`config.mk`:
```
export PLATFORM = asap7
export DESIGN_NAME = pe_sqrt_sched
export DESIGN_NICKNAME = d
export VERILOG_FILES = /design/src/rtl/pe_sqrt_sched.sv
export SDC_FILE = /design/constraint.sdc
export NUM_CORES = 1
export LEC_CHECK = 0
export BUFFER_PORTS_ARGS = -buffer_cell BUFx4_ASAP7_75t_R
export CAP_MARGIN = 0
export CORE_MARGIN = 1
export CORE_UTILIZATION = 59
export CORNER = TC
export CTS_BUF_LIST = BUFx16f_ASAP7_75t_R
export CTS_CLUSTER_DIAMETER = 25
export CTS_CLUSTER_SIZE = 20
export DETAILED_ROUTE_END_ITERATION = 10
export PLACE_DENSITY = 0.92
export SETUP_SLACK_MARGIN = 30.0
export SYNTH_ARGS = -nofsm -noshare
export SYNTH_HDL_FRONTEND = slang
export SYNTH_SLANG_ARGS = --single-unit
```
`constraint.sdc`:
```
# times in ps, capacitances in fF
create_clock -name clk -period 680 [get_ports clk]
set_input_delay 68 -clock clk [delete_from_list [all_inputs] [get_ports clk]]
set_output_delay 68 -clock clk [all_outputs]
set_load 10 [all_outputs]
```
`src/rtl/pe_sqrt_sched.sv`:
```
// ---------------------------------------------------------------------------
// pe_sqrt_sched
//
// Issue/collect stage in front of the iterative float32 square-root core
// (squareroot_f32_approximation). Operands arrive on a valid/ready port and
// are buffered in a small circular FIFO. One operand at a time is popped,
// driven onto core_a, and the core is started by holding core_rst high for
// START_CYCLES cycles and then releasing it. When the core raises core_rdy
// its result is captured and held on the valid/ready result port until it
// is consumed. A watchdog aborts a core run that takes TIMEOUT WAIT cycles.
//
// Optional feature (macro PE_SQRT_SCHED_BYPASS_EN):
//   When defined, special operands (+-0, subnormals, negatives, +inf, NaN)
//   are resolved in IDLE and go straight to HOLD without starting the core.
//   When undefined, every operand is run through the core.
//
// Parameters:
//   FIFO_DEPTH   operand FIFO entries (power of two, >= 2)
//   START_CYCLES cycles core_rst is held high per launch (>= 1)
//   TIMEOUT      WAIT cycles before a run is aborted (>= 2)
//
// Ports:
//   clk        clock, rising edge
//   rst        asynchronous active-high reset
//   in_valid   operand valid
//   in_ready   operand accepted when in_valid & in_ready
//   in_a       float32 operand
//   core_a     operand to the core
//   core_rst   core reset; high = core idle or restarting
//   core_rdy   core result ready
//   core_sqrt  core result
//   out_valid  result valid
//   out_ready  result consumed when out_valid & out_ready
//   out_sqrt   float32 result
//   out_err    result came from a watchdog abort
//   busy       FSM not idle, or FIFO not empty
// ---------------------------------------------------------------------------
module pe_sqrt_sched #(
   parameter int FIFO_DEPTH   = 4,
   parameter int START_CYCLES = 1,
   parameter int TIMEOUT      = 1023
) (
   input  logic        clk,
   input  logic        rst,
   input  logic        in_valid,
   output logic        in_ready,
   input  logic [31:0] in_a,
   output logic [31:0] core_a,
   output logic        core_rst,
   input  logic        core_rdy,
   input  logic [31:0] core_sqrt,
   output logic        out_valid,
   input  logic        out_ready,
   output logic [31:0] out_sqrt,
   output logic        out_err,
   output logic        busy
);

   localparam int AW = $clog2(FIFO_DEPTH);
   // Counters only ever hold values up to (limit - 1).
   localparam int SW = (START_CYCLES > 1) ? $clog2(START_CYCLES) : 1;
   localparam int TW = $clog2(TIMEOUT);

   localparam logic [31:0] QNAN = 32'h7fc0_0000;

   typedef enum logic [1:0] {
      S_IDLE,
      S_LOAD,
      S_WAIT,
      S_HOLD
   } state_t;

   // ------------------------------------------------------------------
   // Operand FIFO
   // ------------------------------------------------------------------
   logic [31:0] mem_q [FIFO_DEPTH];
   // Pointers carry one extra wrap bit so full and empty are distinguishable.
   logic [AW:0] wr_ptr_q, wr_ptr_d;
   logic [AW:0] rd_ptr_q, rd_ptr_d;
   logic        fifo_full;
   logic        fifo_empty;
   logic [31:0] fifo_head;
   logic        push;
   logic        pop;

   assign fifo_empty = (wr_ptr_q == rd_ptr_q);
   assign fifo_full  = (wr_ptr_q[AW] != rd_ptr_q[AW]) &&
                       (wr_ptr_q[AW-1:0] == rd_ptr_q[AW-1:0]);
   assign fifo_head  = mem_q[rd_ptr_q[AW-1:0]];

   // in_ready is held low during reset so nothing is accepted while the
   // FIFO is being flushed.
   assign in_ready = !rst && !fifo_full;
   assign push     = in_valid && in_ready;

   assign wr_ptr_d = push ? (wr_ptr_q + 1'b1) : wr_ptr_q;
   assign rd_ptr_d = pop  ? (rd_ptr_q + 1'b1) : rd_ptr_q;

   always_ff @(posedge clk or posedge rst) begin
      if (rst) begin
         wr_ptr_q <= '0;
         rd_ptr_q <= '0;
      end else begin
         wr_ptr_q <= wr_ptr_d;
         rd_ptr_q <= rd_ptr_d;
      end
   end

   // Storage carries no reset; entries are only read once written.
   always_ff @(posedge clk) begin
      if (push) begin
         mem_q[wr_ptr_q[AW-1:0]] <= in_a;
      end
   end

   // ------------------------------------------------------------------
   // Special-operand classification of the FIFO head
   // ------------------------------------------------------------------
   logic        byp_hit;
   logic [31:0] byp_val;

`ifdef PE_SQRT_SCHED_BYPASS_EN
   always_comb begin
      byp_hit = 1'b1;
      byp_val = 32'h0000_0000;
      if (fifo_head[30:23] == 8'h00) begin
         // +-0 and subnormals flush to a zero of the same sign.
         byp_val = {fifo_head[31], 31'h0};
      end else if (fifo_head[30:23] == 8'hff && fifo_head[22:0] != 23'h0) begin
         // NaN of either sign propagates, quieted.
         byp_val = fifo_head | 32'h0040_0000;
      end else if (fifo_head[31]) begin
         // Negative normals and -inf have no real root.
         byp_val = QNAN;
      end else if (fifo_head[30:23] == 8'hff) begin
         byp_val = 32'h7f80_0000;
      end else begin
         byp_hit = 1'b0;
      end
   end
`else
   assign byp_hit = 1'b0;
   assign byp_val = 32'h0000_0000;
`endif

   // ------------------------------------------------------------------
   // Launch / collect FSM
   // ------------------------------------------------------------------
   state_t        state_q, state_d;
   logic [31:0]   core_a_q, core_a_d;
   logic          core_rst_q, core_rst_d;
   logic          out_valid_q, out_valid_d;
   logic [31:0]   out_sqrt_q, out_sqrt_d;
   logic          out_err_q, out_err_d;
   logic [SW-1:0] load_cnt_q, load_cnt_d;
   logic [TW-1:0] wd_cnt_q, wd_cnt_d;

   always_ff @(posedge clk or posedge rst) begin
      if (rst) begin
         state_q     <= S_IDLE;
         core_a_q    <= 32'h0;
         core_rst_q  <= 1'b1;
         out_valid_q <= 1'b0;
         out_sqrt_q  <= 32'h0;
         out_err_q   <= 1'b0;
         load_cnt_q  <= '0;
         wd_cnt_q    <= '0;
      end else begin
         state_q     <= state_d;
         core_a_q    <= core_a_d;
         core_rst_q  <= core_rst_d;
         out_valid_q <= out_valid_d;
         out_sqrt_q  <= out_sqrt_d;
         out_err_q   <= out_err_d;
         load_cnt_q  <= load_cnt_d;
         wd_cnt_q    <= wd_cnt_d;
      end
   end

   always_comb begin
      state_d     = state_q;
      core_a_d    = core_a_q;
      out_valid_d = out_valid_q;
      out_sqrt_d  = out_sqrt_q;
      out_err_d   = out_err_q;
      load_cnt_d  = load_cnt_q;
      wd_cnt_d    = wd_cnt_q;
      pop         = 1'b0;

      unique case (state_q)
         S_IDLE: begin
            if (!fifo_empty) begin
               pop      = 1'b1;
               core_a_d = fifo_head;
               if (byp_hit) begin
                  out_sqrt_d  = byp_val;
                  out_err_d   = 1'b0;
                  out_valid_d = 1'b1;
                  state_d     = S_HOLD;
               end else begin
                  load_cnt_d = '0;
                  state_d    = S_LOAD;
               end
            end
         end

         S_LOAD: begin
            // core_rdy is deliberately ignored while the core is restarting.
            if (load_cnt_q == SW'(START_CYCLES - 1)) begin
               wd_cnt_d = '0;
               state_d  = S_WAIT;
            end else begin
               load_cnt_d = load_cnt_q + 1'b1;
            end
         end

         S_WAIT: begin
            // A ready core takes priority over an expiring watchdog.
            if (core_rdy) begin
               out_sqrt_d  = core_sqrt;
               out_err_d   = 1'b0;
               out_valid_d = 1'b1;
               state_d     = S_HOLD;
            end else if (wd_cnt_q == TW'(TIMEOUT - 1)) begin
               out_sqrt_d  = QNAN;
               out_err_d   = 1'b1;
               out_valid_d = 1'b1;
               state_d     = S_HOLD;
            end else begin
               wd_cnt_d = wd_cnt_q + 1'b1;
            end
         end

         S_HOLD: begin
            // Returning through IDLE guarantees at least one idle cycle
            // between consecutive results.
            if (out_ready) begin
               out_valid_d = 1'b0;
               state_d     = S_IDLE;
            end
         end

         default: begin
            state_d = S_IDLE;
         end
      endcase

      // The core runs only while in WAIT; registering this keeps core_rst
      // glitch-free and aligned with the state change.
      core_rst_d = (state_d != S_WAIT);
   end

   assign core_a    = core_a_q;
   assign core_rst  = core_rst_q;
   assign out_valid = out_valid_q;
   assign out_sqrt  = out_sqrt_q;
   assign out_err   = out_err_q;
   assign busy      = (state_q != S_IDLE) || !fifo_empty;

endmodule

```
==> flow_metrics.tcl, run 1 <==
set metrics [dict create \
    total_leakage_power_nw 126 \
    clkLatencyLatePin_ps 66 \
    grt_max_degree 131 \
    die-area_um2 304 \
    dp_cells 1351 \
    netlist_area_um2 141 \
    fin_skew_ps 5.87 \
    path_clk_slew_ps 15 \
    postPlaceCellArea_um2 157 \
    tightest_slew_ps 261 \
    cts_buffers 14 \
    drtPass1Iterations 4 \
    outcome "finished, final reports clean" \
    ctsHoldBuffers 0 \
    final_cells 1375 \
    fin_nets 1324 \
    hp-class "in -> reg" \
    io_buffers 137 \
    yosysSeqAreaShare_pct 49.5 \
    holdPathStages 3 \
    r2r_slack_ps 290 \
    power_density_mw_per_mm2 12900 \
    end_kind "primary output" \
    area_delta_synth_final_pct 15.1 \
    async_flop_share_pct 39.9 \
    post-route-min-period_ps 416 \
    wire_per_inst_um 2.05 \
    ir_worst_vdd_uv 6080 \
    wl_m4_um 369 \
    start_kind "flop" \
    initialDrtViolationCount 252 \
    fin_ws_ps 264 \
    finalSetupTns_ps 0 \
    cts-resized-gates 0 \
    reg2reg_depth 5 \
    cts_setup_buffers 0 \
    crit_path_start "wr_ptr_q[0]" \
    preCtsSetupSlack_ps 297 \
    syn_inst 1086 \
    fill_cells 1142 \
    hpwl_um 1790 \
    drive_above_1_share_pct 25.0 \
    synth-seq-cells 213 \
    finalWeightedCongestion 0.566 \
    stdcell_area_um2 162 \
    worstPathRequired_ps 612 \
    die_h_um 17.4 \
    cts_tree "built" \
    wirelength_um 2820 \
    cts_root_buf "BUFx16f" \
    reg2reg_to "mem_q[1][19]" \
    grt_pass1_vias 9232 \
    post-route-period-util_pct 61.2 \
    wl_m3_um 1410 \
    track_usage_pct 11.1 \
    max_cap_violations 0 \
    drcViolationCount 0 \
    vias 10100 \
    gr-total-overflow 0 \
    final_util_pct 69.6 \
    critPathArrivalTime_ps 348 \
    coreArea_um2 233 \
    crit_path_end "in_ready" \
    die_w_um 17.4 \
    n_antenna_cell 0 \
    fmax_mhz 2400 \
    finalPower_mw 2.10 \
    wl_m2_um 974 \
    synth_cell_types 30 \
    hold_viol_final 0 \
    grt_setup_unrepaired "false" \
    yosys_warnings 1 \
    start_util_pct 60.4 \
    ant_nets 0 \
    ctsHtreeMaxLevel 1 \
    row_count 56 \
    r2r_start "wr_ptr_q[0]" \
    avgSynthCellArea_um2 0.129 \
    maxSlewHeadroom_pct 18.6 \
    finalSetupViolCount 0 \
    timing.hold.ws_ps 28.2 \
    hold_start "core_sqrt[27]" \
    viasPerCell 7.34 \
    cts_sinks 213 \
    cp_max_fo 31 \
    synth_flop_cell "DFFHQNx1" \
    cts_max_path_buffers 3 \
    report.final.slew_viol_count 0 \
    grt_pass1_wl_um 4480 \
    io_pins 138 \
    critPathKind "reg -> out" \
]
==> cells by family (layout without fill, tap and decap cells) <==
kind of cell / after synthesis / count (layout) / share of synthesized area [%]
xor+xnor: 9 / 9 / 1.03
flops: 213 / 213 / 49.5
buf+inv: 304 / 397 / 11.3
compound gates: 280 / 280 / 20.6
simple gates: 279 / 279 / 17.6
other cells: 1 / 85 / 0.0311
==> cell type report <==
class                   count  area (um^2)  area share [%]
clock inverters             9        0.467           0.288
well taps                 112         3.27            2.02
inverters                 225         9.87            6.10
clock buffers              15         4.81            2.97
repair buffers            148         15.0            9.27
multi-input cells         568         55.2            34.1
flip-flops and latches    213         69.5            43.0
tie cells                  85         3.72            2.30
==> routing by layer <==
metal  up-vias  GRT usage (%)  part of all wire (%)
M6           0              0                     0
M2        5403           26.5                    35
M7           -              0                     0
M3         772           23.6                    50
M4          81           2.25                    13
M1        3830              -                     -
M5           0           1.76                   2.3
==> critical path, stage by stage (launching register included) <==
cell and delay (ps):
DFFASRHQNx1 82, XNOR2x2 51, NAND3x1 24, BUFx3 49
AND2x2 34, BUFx4 35
==> power by group <==
| part | switching (mW) | internal [mW] | total [mW] |
|---|---|---|---|
| logic | 0.617 | 0.437 | 1.05 |
| clock network | 0.129 | 0.156 | 0.285 |
| registers | 0.0887 | 0.669 | 0.757 |
| total | 0.835 | 1.26 | 2.10 |
==> sequential cells by signal, summed over array words and instances (netlist names) <==
name / count
mem_q: 128
core_a: 32
out_sqrt: 32
wd_cnt_q: 10
rd_ptr_q: 3
wr_ptr_q: 3
state_q: 2
core_rst: 1
out_err: 1
out_valid: 1
==> cell usage after synthesis (7+ instances only) <==
cell type / n / area (um^2)
AOI22x1: 10 / 1.46
INVx1: 225 / 9.84
DFFASRHQNx1: 85 / 32.2
DFFHQNx1: 128 / 37.3
AO21x1: 107 / 9.36
AND3x1: 106 / 9.27
NAND2x1: 73 / 6.39
OR4x1: 7 / 0.714
XNOR2x2: 7 / 1.12
OA21x2: 66 / 6.74
OR3x1: 69 / 6.04
BUFx2: 74 / 5.39
OA211x2: 66 / 7.70
AO32x1: 24 / 2.80
==> cell usage in the layout (no fill, tap or decap) <==
cell type	n
AO21x2	1
OR4x1	7
AO32x1	24
AND3x1	106
INVx6	1
BUFx6f	1
AO21x1	107
XNOR2x2	7
AND4x1	4
NOR2x1	6
NAND2x1	73
DFFASRHQNx1	85
DFFHQNx1	128
BUFx3	10
AOI21x1	1
OA211x2	66
AOI22x1	10
AO31x2	1
NAND3x1	1
BUFx16f	15
AND2x2	6
INVx1	232
OR5x1	3
OR3x1	69
OR2x2	2
XOR2x2	2
INVx3	1
OAI21x1	4
AND5x1	2
BUFx4	137
TIEHIx1	85
OA21x2	66
==> worst min path at each step <==
stage	endpoint	slack (ps)
global route	out_sqrt[27]	25
detailed placement	out_sqrt[30]	59
global placement	out_sqrt[23]	59
CTS	out_sqrt[27]	27
finish	out_sqrt[27]	28
floorplan	out_sqrt[22]	58
Note: power is estimated with default switching activity, not from simulation.
==> run 2: changes to the inputs <==
clock period = 400 ps   (was 680 ps; I/O delays follow)
==> flow_metrics.tcl, run 2 (synthesis results as in run 1) <==
set metrics [dict create \
    reg2reg_to "out_sqrt[13]" \
    postPlaceCellArea_um2 158 \
    r2r_start "wd_cnt_q[6]" \
    hpwl_um 1940 \
    ant_nets 0 \
    critPathKind "reg -> out" \
    die_w_um 17.4 \
    area_delta_synth_final_pct 16.8 \
    end_kind "primary output" \
    hold_viol_final 0 \
    cts_tree "built" \
    io_pins 138 \
    use_m4_pct 2.37 \
    final_cells 1399 \
    preCtsSetupSlack_ps 61.3 \
    layout_common_cells "INVx1 (232), BUFx4 (137), DFFHQNx1 (128), AO21x1 (107), AND3x1 (106)" \
    cts_max_path_buffers 3 \
    fin_ws_ps 44.6 \
    cp_max_fo 9 \
    power_density_mw_per_mm2 21900 \
    largest_reg_flops 128 \
    drtPass1Iterations 4 \
    grt_pass1_wl_um 4620 \
    grt_pass1_vias 9342 \
    ctsHtreeMaxLevel 1 \
    outcome "finished, final reports clean" \
    hold_start "core_sqrt[30]" \
    stdcell_area_um2 164 \
    fin_skew_ps 8.01 \
    start_kind "flop" \
    coreArea_um2 233 \
    use_m2_pct 27.4 \
    wire_per_inst_um 2.08 \
    holdPathEnd "out_sqrt[30]" \
    grt_max_degree 131 \
    start_util_pct 60.4 \
    post-route-period-util_pct 88.9 \
    reg2reg_depth 4 \
    finalSetupViolCount 0 \
    track_usage_pct 11.4 \
    vias 10300 \
    finalPower_mw 3.60 \
    clkLatencyLatePin_ps 68 \
    max_cap_violations 0 \
    fill_cells 1069 \
    die-area_um2 304 \
    critPathArrivalTime_ps 315 \
    busiest_layer "M2" \
    finalWeightedCongestion 0.562 \
    tightest_slew_ps 246 \
    ir_worst_vdd_uv 9660 \
    report.final.slew_viol_count 0 \
    die_h_um 17.4 \
    final_common_cell "INVx1" \
    wirelength_um 2920 \
    row_count 56 \
    r2r_slack_ps 51 \
    path_clk_slew_ps 16 \
    final_util_pct 70.6 \
    fmax_mhz 2810 \
    viasPerCell 7.34 \
    drive_above_1_share_pct 26.4 \
    cts_sinks 213 \
    n_antenna_cell 0 \
    cts_root_buf "BUFx16f" \
    gr-total-overflow 0 \
    grt_setup_unrepaired "false" \
    maxSlewHeadroom_pct 23.0 \
    timing.hold.ws_ps 2.83 \
    worstPathRequired_ps 360 \
    post-route-min-period_ps 355 \
    grt_util_m3_pct 24.1 \
    hp-class "in -> reg" \
    drcViolationCount 0 \
    total_leakage_power_nw 130 \
    cts-resized-gates 0 \
    initialDrtViolationCount 337 \
    fin_nets 1348 \
    io_buffers 137 \
    dp_cells 1364 \
    cts_buffers 14 \
    finalSetupTns_ps 0 \
    holdPathStages 3 \
]
==> run 2: cell types whose count changed in the layout (fill, tap and decap cells not counted), sizes merged <==
cell	before	now
BUF	163	187
==> run 2: worst max path at each step <==
stage / startpoint / end / slack, ps
2_1_floorplan: rst / mem_q[0][12] / 55
3_3_place_gp: wd_cnt_q[6] / out_sqrt[10] / 67
3_5_place_dp: wd_cnt_q[6] / out_sqrt[5] / 61
4_1_cts: rd_ptr_q[0] / in_ready / 33
5_1_grt: wr_ptr_q[0] / in_ready / 37
6_report: wr_ptr_q[0] / in_ready / 45
==> run 2: power by group <==
group / leakage (nW) / internal (mW) / total [mW] / switching, mW
combinational: 78.0 / 0.766 / 1.82 / 1.06
clock: 8.03 / 0.264 / 0.486 / 0.222
sequential: 44.3 / 1.14 / 1.29 / 0.151
==> run 2: routing by layer <==
| metal | wire [um] | vias to the layer above |
|---|---|---|
| M6 | 0 | 0 |
| M4 | 388 | 80 |
| M3 | 1460 | 768 |
| M7 | 0 | - |
| M5 | 65 | 0 |
| M1 | - | 3878 |
| M2 | 1000 | 5544 |
==> run 2: repair_timing <==
action,4_1_cts,5_1_grt
hold endpoints to repair,7,1
setup buffers,0,3
hold buffers,7,1
endpoints found under the setup margin,0,1
==> run 2: layout make-up <==
class	instances	area [um^2]	share of cell area [%]
clock buffer	15	4.81	2.93
timing repair buffer	172	17.4	10.6
tie	85	3.72	2.26
tap	112	3.27	1.99
clock inverter	9	0.467	0.284
inverter	225	9.87	6.01
multi-input combinational	568	55.2	33.6
sequential	213	69.5	42.3
==> run 2: critical path, stage by stage (launching register included) <==
cell and delay (ps):
DFFASRHQNx1 78, XNOR2x2 51, NAND3x1 47, AND2x2 35
BUFx4 35
==> run 3: changes to the inputs <==
CORE_UTILIZATION = 63   (was 59)
PLACE_DENSITY = 0.95   (was 0.92)
clock period = 430 ps   (was 400 ps; I/O delays follow)
==> flow_metrics.tcl, run 3 (synthesis results as in run 1) <==
set metrics [dict create \
    hold_viol_final 0 \
    cp_max_fo 9 \
    fin_ws_ps 67.5 \
    ir_worst_vdd_uv 7370 \
    p_comb_share_pct 50.5 \
    p_clk_share_pct 13.5 \
    die_w_um 16.9 \
    post-route-min-period_ps 362 \
    postPlaceCellArea_um2 157 \
    gr-total-overflow 0 \
    drcViolationCount 0 \
    path_clk_slew_ps 15 \
    fmax_mhz 2760 \
    coreArea_um2 221 \
    clkLatencyLatePin_ps 67 \
    worstPathRequired_ps 387 \
    end_kind "primary output" \
    pwr-share-seq_pct 35.9 \
    n_antenna_cell 0 \
    hpwl_um 1850 \
    r2r_start "wd_cnt_q[6]" \
    wirelength_um 2850 \
    io_pins 138 \
    row_count 55 \
    grt_max_degree 131 \
    reg2reg_depth 4 \
    start_kind "flop" \
    preCtsSetupSlack_ps 95.6 \
    die_h_um 16.9 \
    cts_setup_buffers 0 \
    maxSlewHeadroom_pct 10.4 \
    switching_share_pct 39.8 \
    initialDrtViolationCount 267 \
    critPathArrivalTime_ps 319 \
    post-route-period-util_pct 84.3 \
    largest_reg_flops 128 \
    drive_above_1_share_pct 25.6 \
    r2r_slack_ps 88 \
    grt_pass1_vias 9299 \
    max_cap_violations 0 \
    area_delta_synth_final_pct 15.8 \
    reg2reg_to "out_sqrt[10]" \
    power_density_mw_per_mm2 20500 \
    grt_pass1_wl_um 4480 \
    finalWeightedCongestion 0.569 \
    grt_setup_unrepaired "false" \
    vias 10100 \
    fin_nets 1334 \
    crit_path_start "wr_ptr_q[0]" \
    viasPerCell 7.27 \
    layout_common_cells "INVx1 (232), BUFx4 (137), DFFHQNx1 (128), AO21x1 (107), AND3x1 (106)" \
    tightest_slew_ps 287 \
    total_leakage_power_nw 128 \
    ant_nets 0 \
    start_util_pct 63.5 \
    fin_skew_ps 7.04 \
    wire_per_inst_um 2.06 \
    die-area_um2 287 \
    final_util_pct 73.6 \
    hp-class "in -> reg" \
    drtPass1Iterations 4 \
    finalSetupTns_ps 0 \
    critPathKind "reg -> out" \
    cts_root_buf "BUFx16f" \
    outcome "finished, final reports clean" \
    stdcell_area_um2 163 \
    finalSetupViolCount 0 \
    io_buffers 137 \
    cts_tree "built" \
    p_int_mw 2.01 \
    netSwitchingPower_mw 1.32 \
    report.final.slew_viol_count 0 \
    cts_max_path_buffers 3 \
    ctsHtreeMaxLevel 1 \
    cts_sinks 213 \
    track_usage_pct 11.8 \
    crit_path_end "in_ready" \
    cts_buffers 14 \
    final_common_cell "INVx1" \
]
==> run 3: changes by cell type in the layout (fill, tap and decap cells not counted), sizes merged <==
cell	delta
BUF	-14
==> run 3: layout make-up <==
class	instances	area, um^2
Fill cell	1028	58.5
Tie cell	85	3.72
Timing Repair Buffer	158	16.0
Multi-Input combinational cell	568	55.2
Tap cell	110	3.21
Sequential cell	213	69.5
Inverter	225	9.87
Clock buffer	15	4.81
Clock inverter	9	0.467
==> run 3: metal layers <==
metal  up-vias  wire [um]  global-route usage, %
M7           -          0                      0
M6           0          0                      0
M5           0         72                   2.15
M4          82        412                   2.28
M3         798       1430                   25.3
M2        5329        933                   27.7
M1        3850          -                      -
==> run 3: worst min-delay path by stage <==
stage / start / cells past startpoint / endpoint / slack [ps]
after global routing: core_sqrt[28] / 3 / out_sqrt[28] / 1
after global placement: out_sqrt[28] / 1 / out_sqrt[28] / 60
after floorplan: core_sqrt[22] / 2 / out_sqrt[22] / 47
after CTS: core_sqrt[29] / 3 / out_sqrt[29] / 1
after detailed placement: out_sqrt[25] / 1 / out_sqrt[25] / 59
final: core_sqrt[28] / 3 / out_sqrt[28] / 3
==> run 3: repair_timing <==
item | 4_1_cts | 5_1_grt
hold endpoints to repair | 12 | 0
gates resized for setup | 0 | 0
hold buffers | 1 | 0
==> run 3: worst max-delay path, cell delays in order, from the launching register on <==
cell and delay, ps:
DFFASRHQNx1 82, XNOR2x2 51, NAND3x1 48, AND2x2 36, BUFx4 35
==> run 3: power groups by stage <==
stage	clock (mW)	combinational [mW]	sequential, mW
floorplan	0	1.41	1.19
global placement	0	1.64	1.21
detailed placement	0	1.67	1.21
CTS	0.451	1.67	1.20
global route	0.466	1.74	1.21
finish	0.451	1.68	1.20
==> run 3: through the flow <==
stage | hold slack, ps | power [mW] | std cells
6_report | 2.59 | 3.33 | 1383
5_1_grt | 1.22 | 3.42 | 1383
4_1_cts | 1.38 | 3.32 | 1383
3_5_place_dp | 59.0 | 2.88 | 1358
3_3_place_gp | 59.6 | 2.85 | 1358
2_1_floorplan | 47.4 | 2.60 | 1170
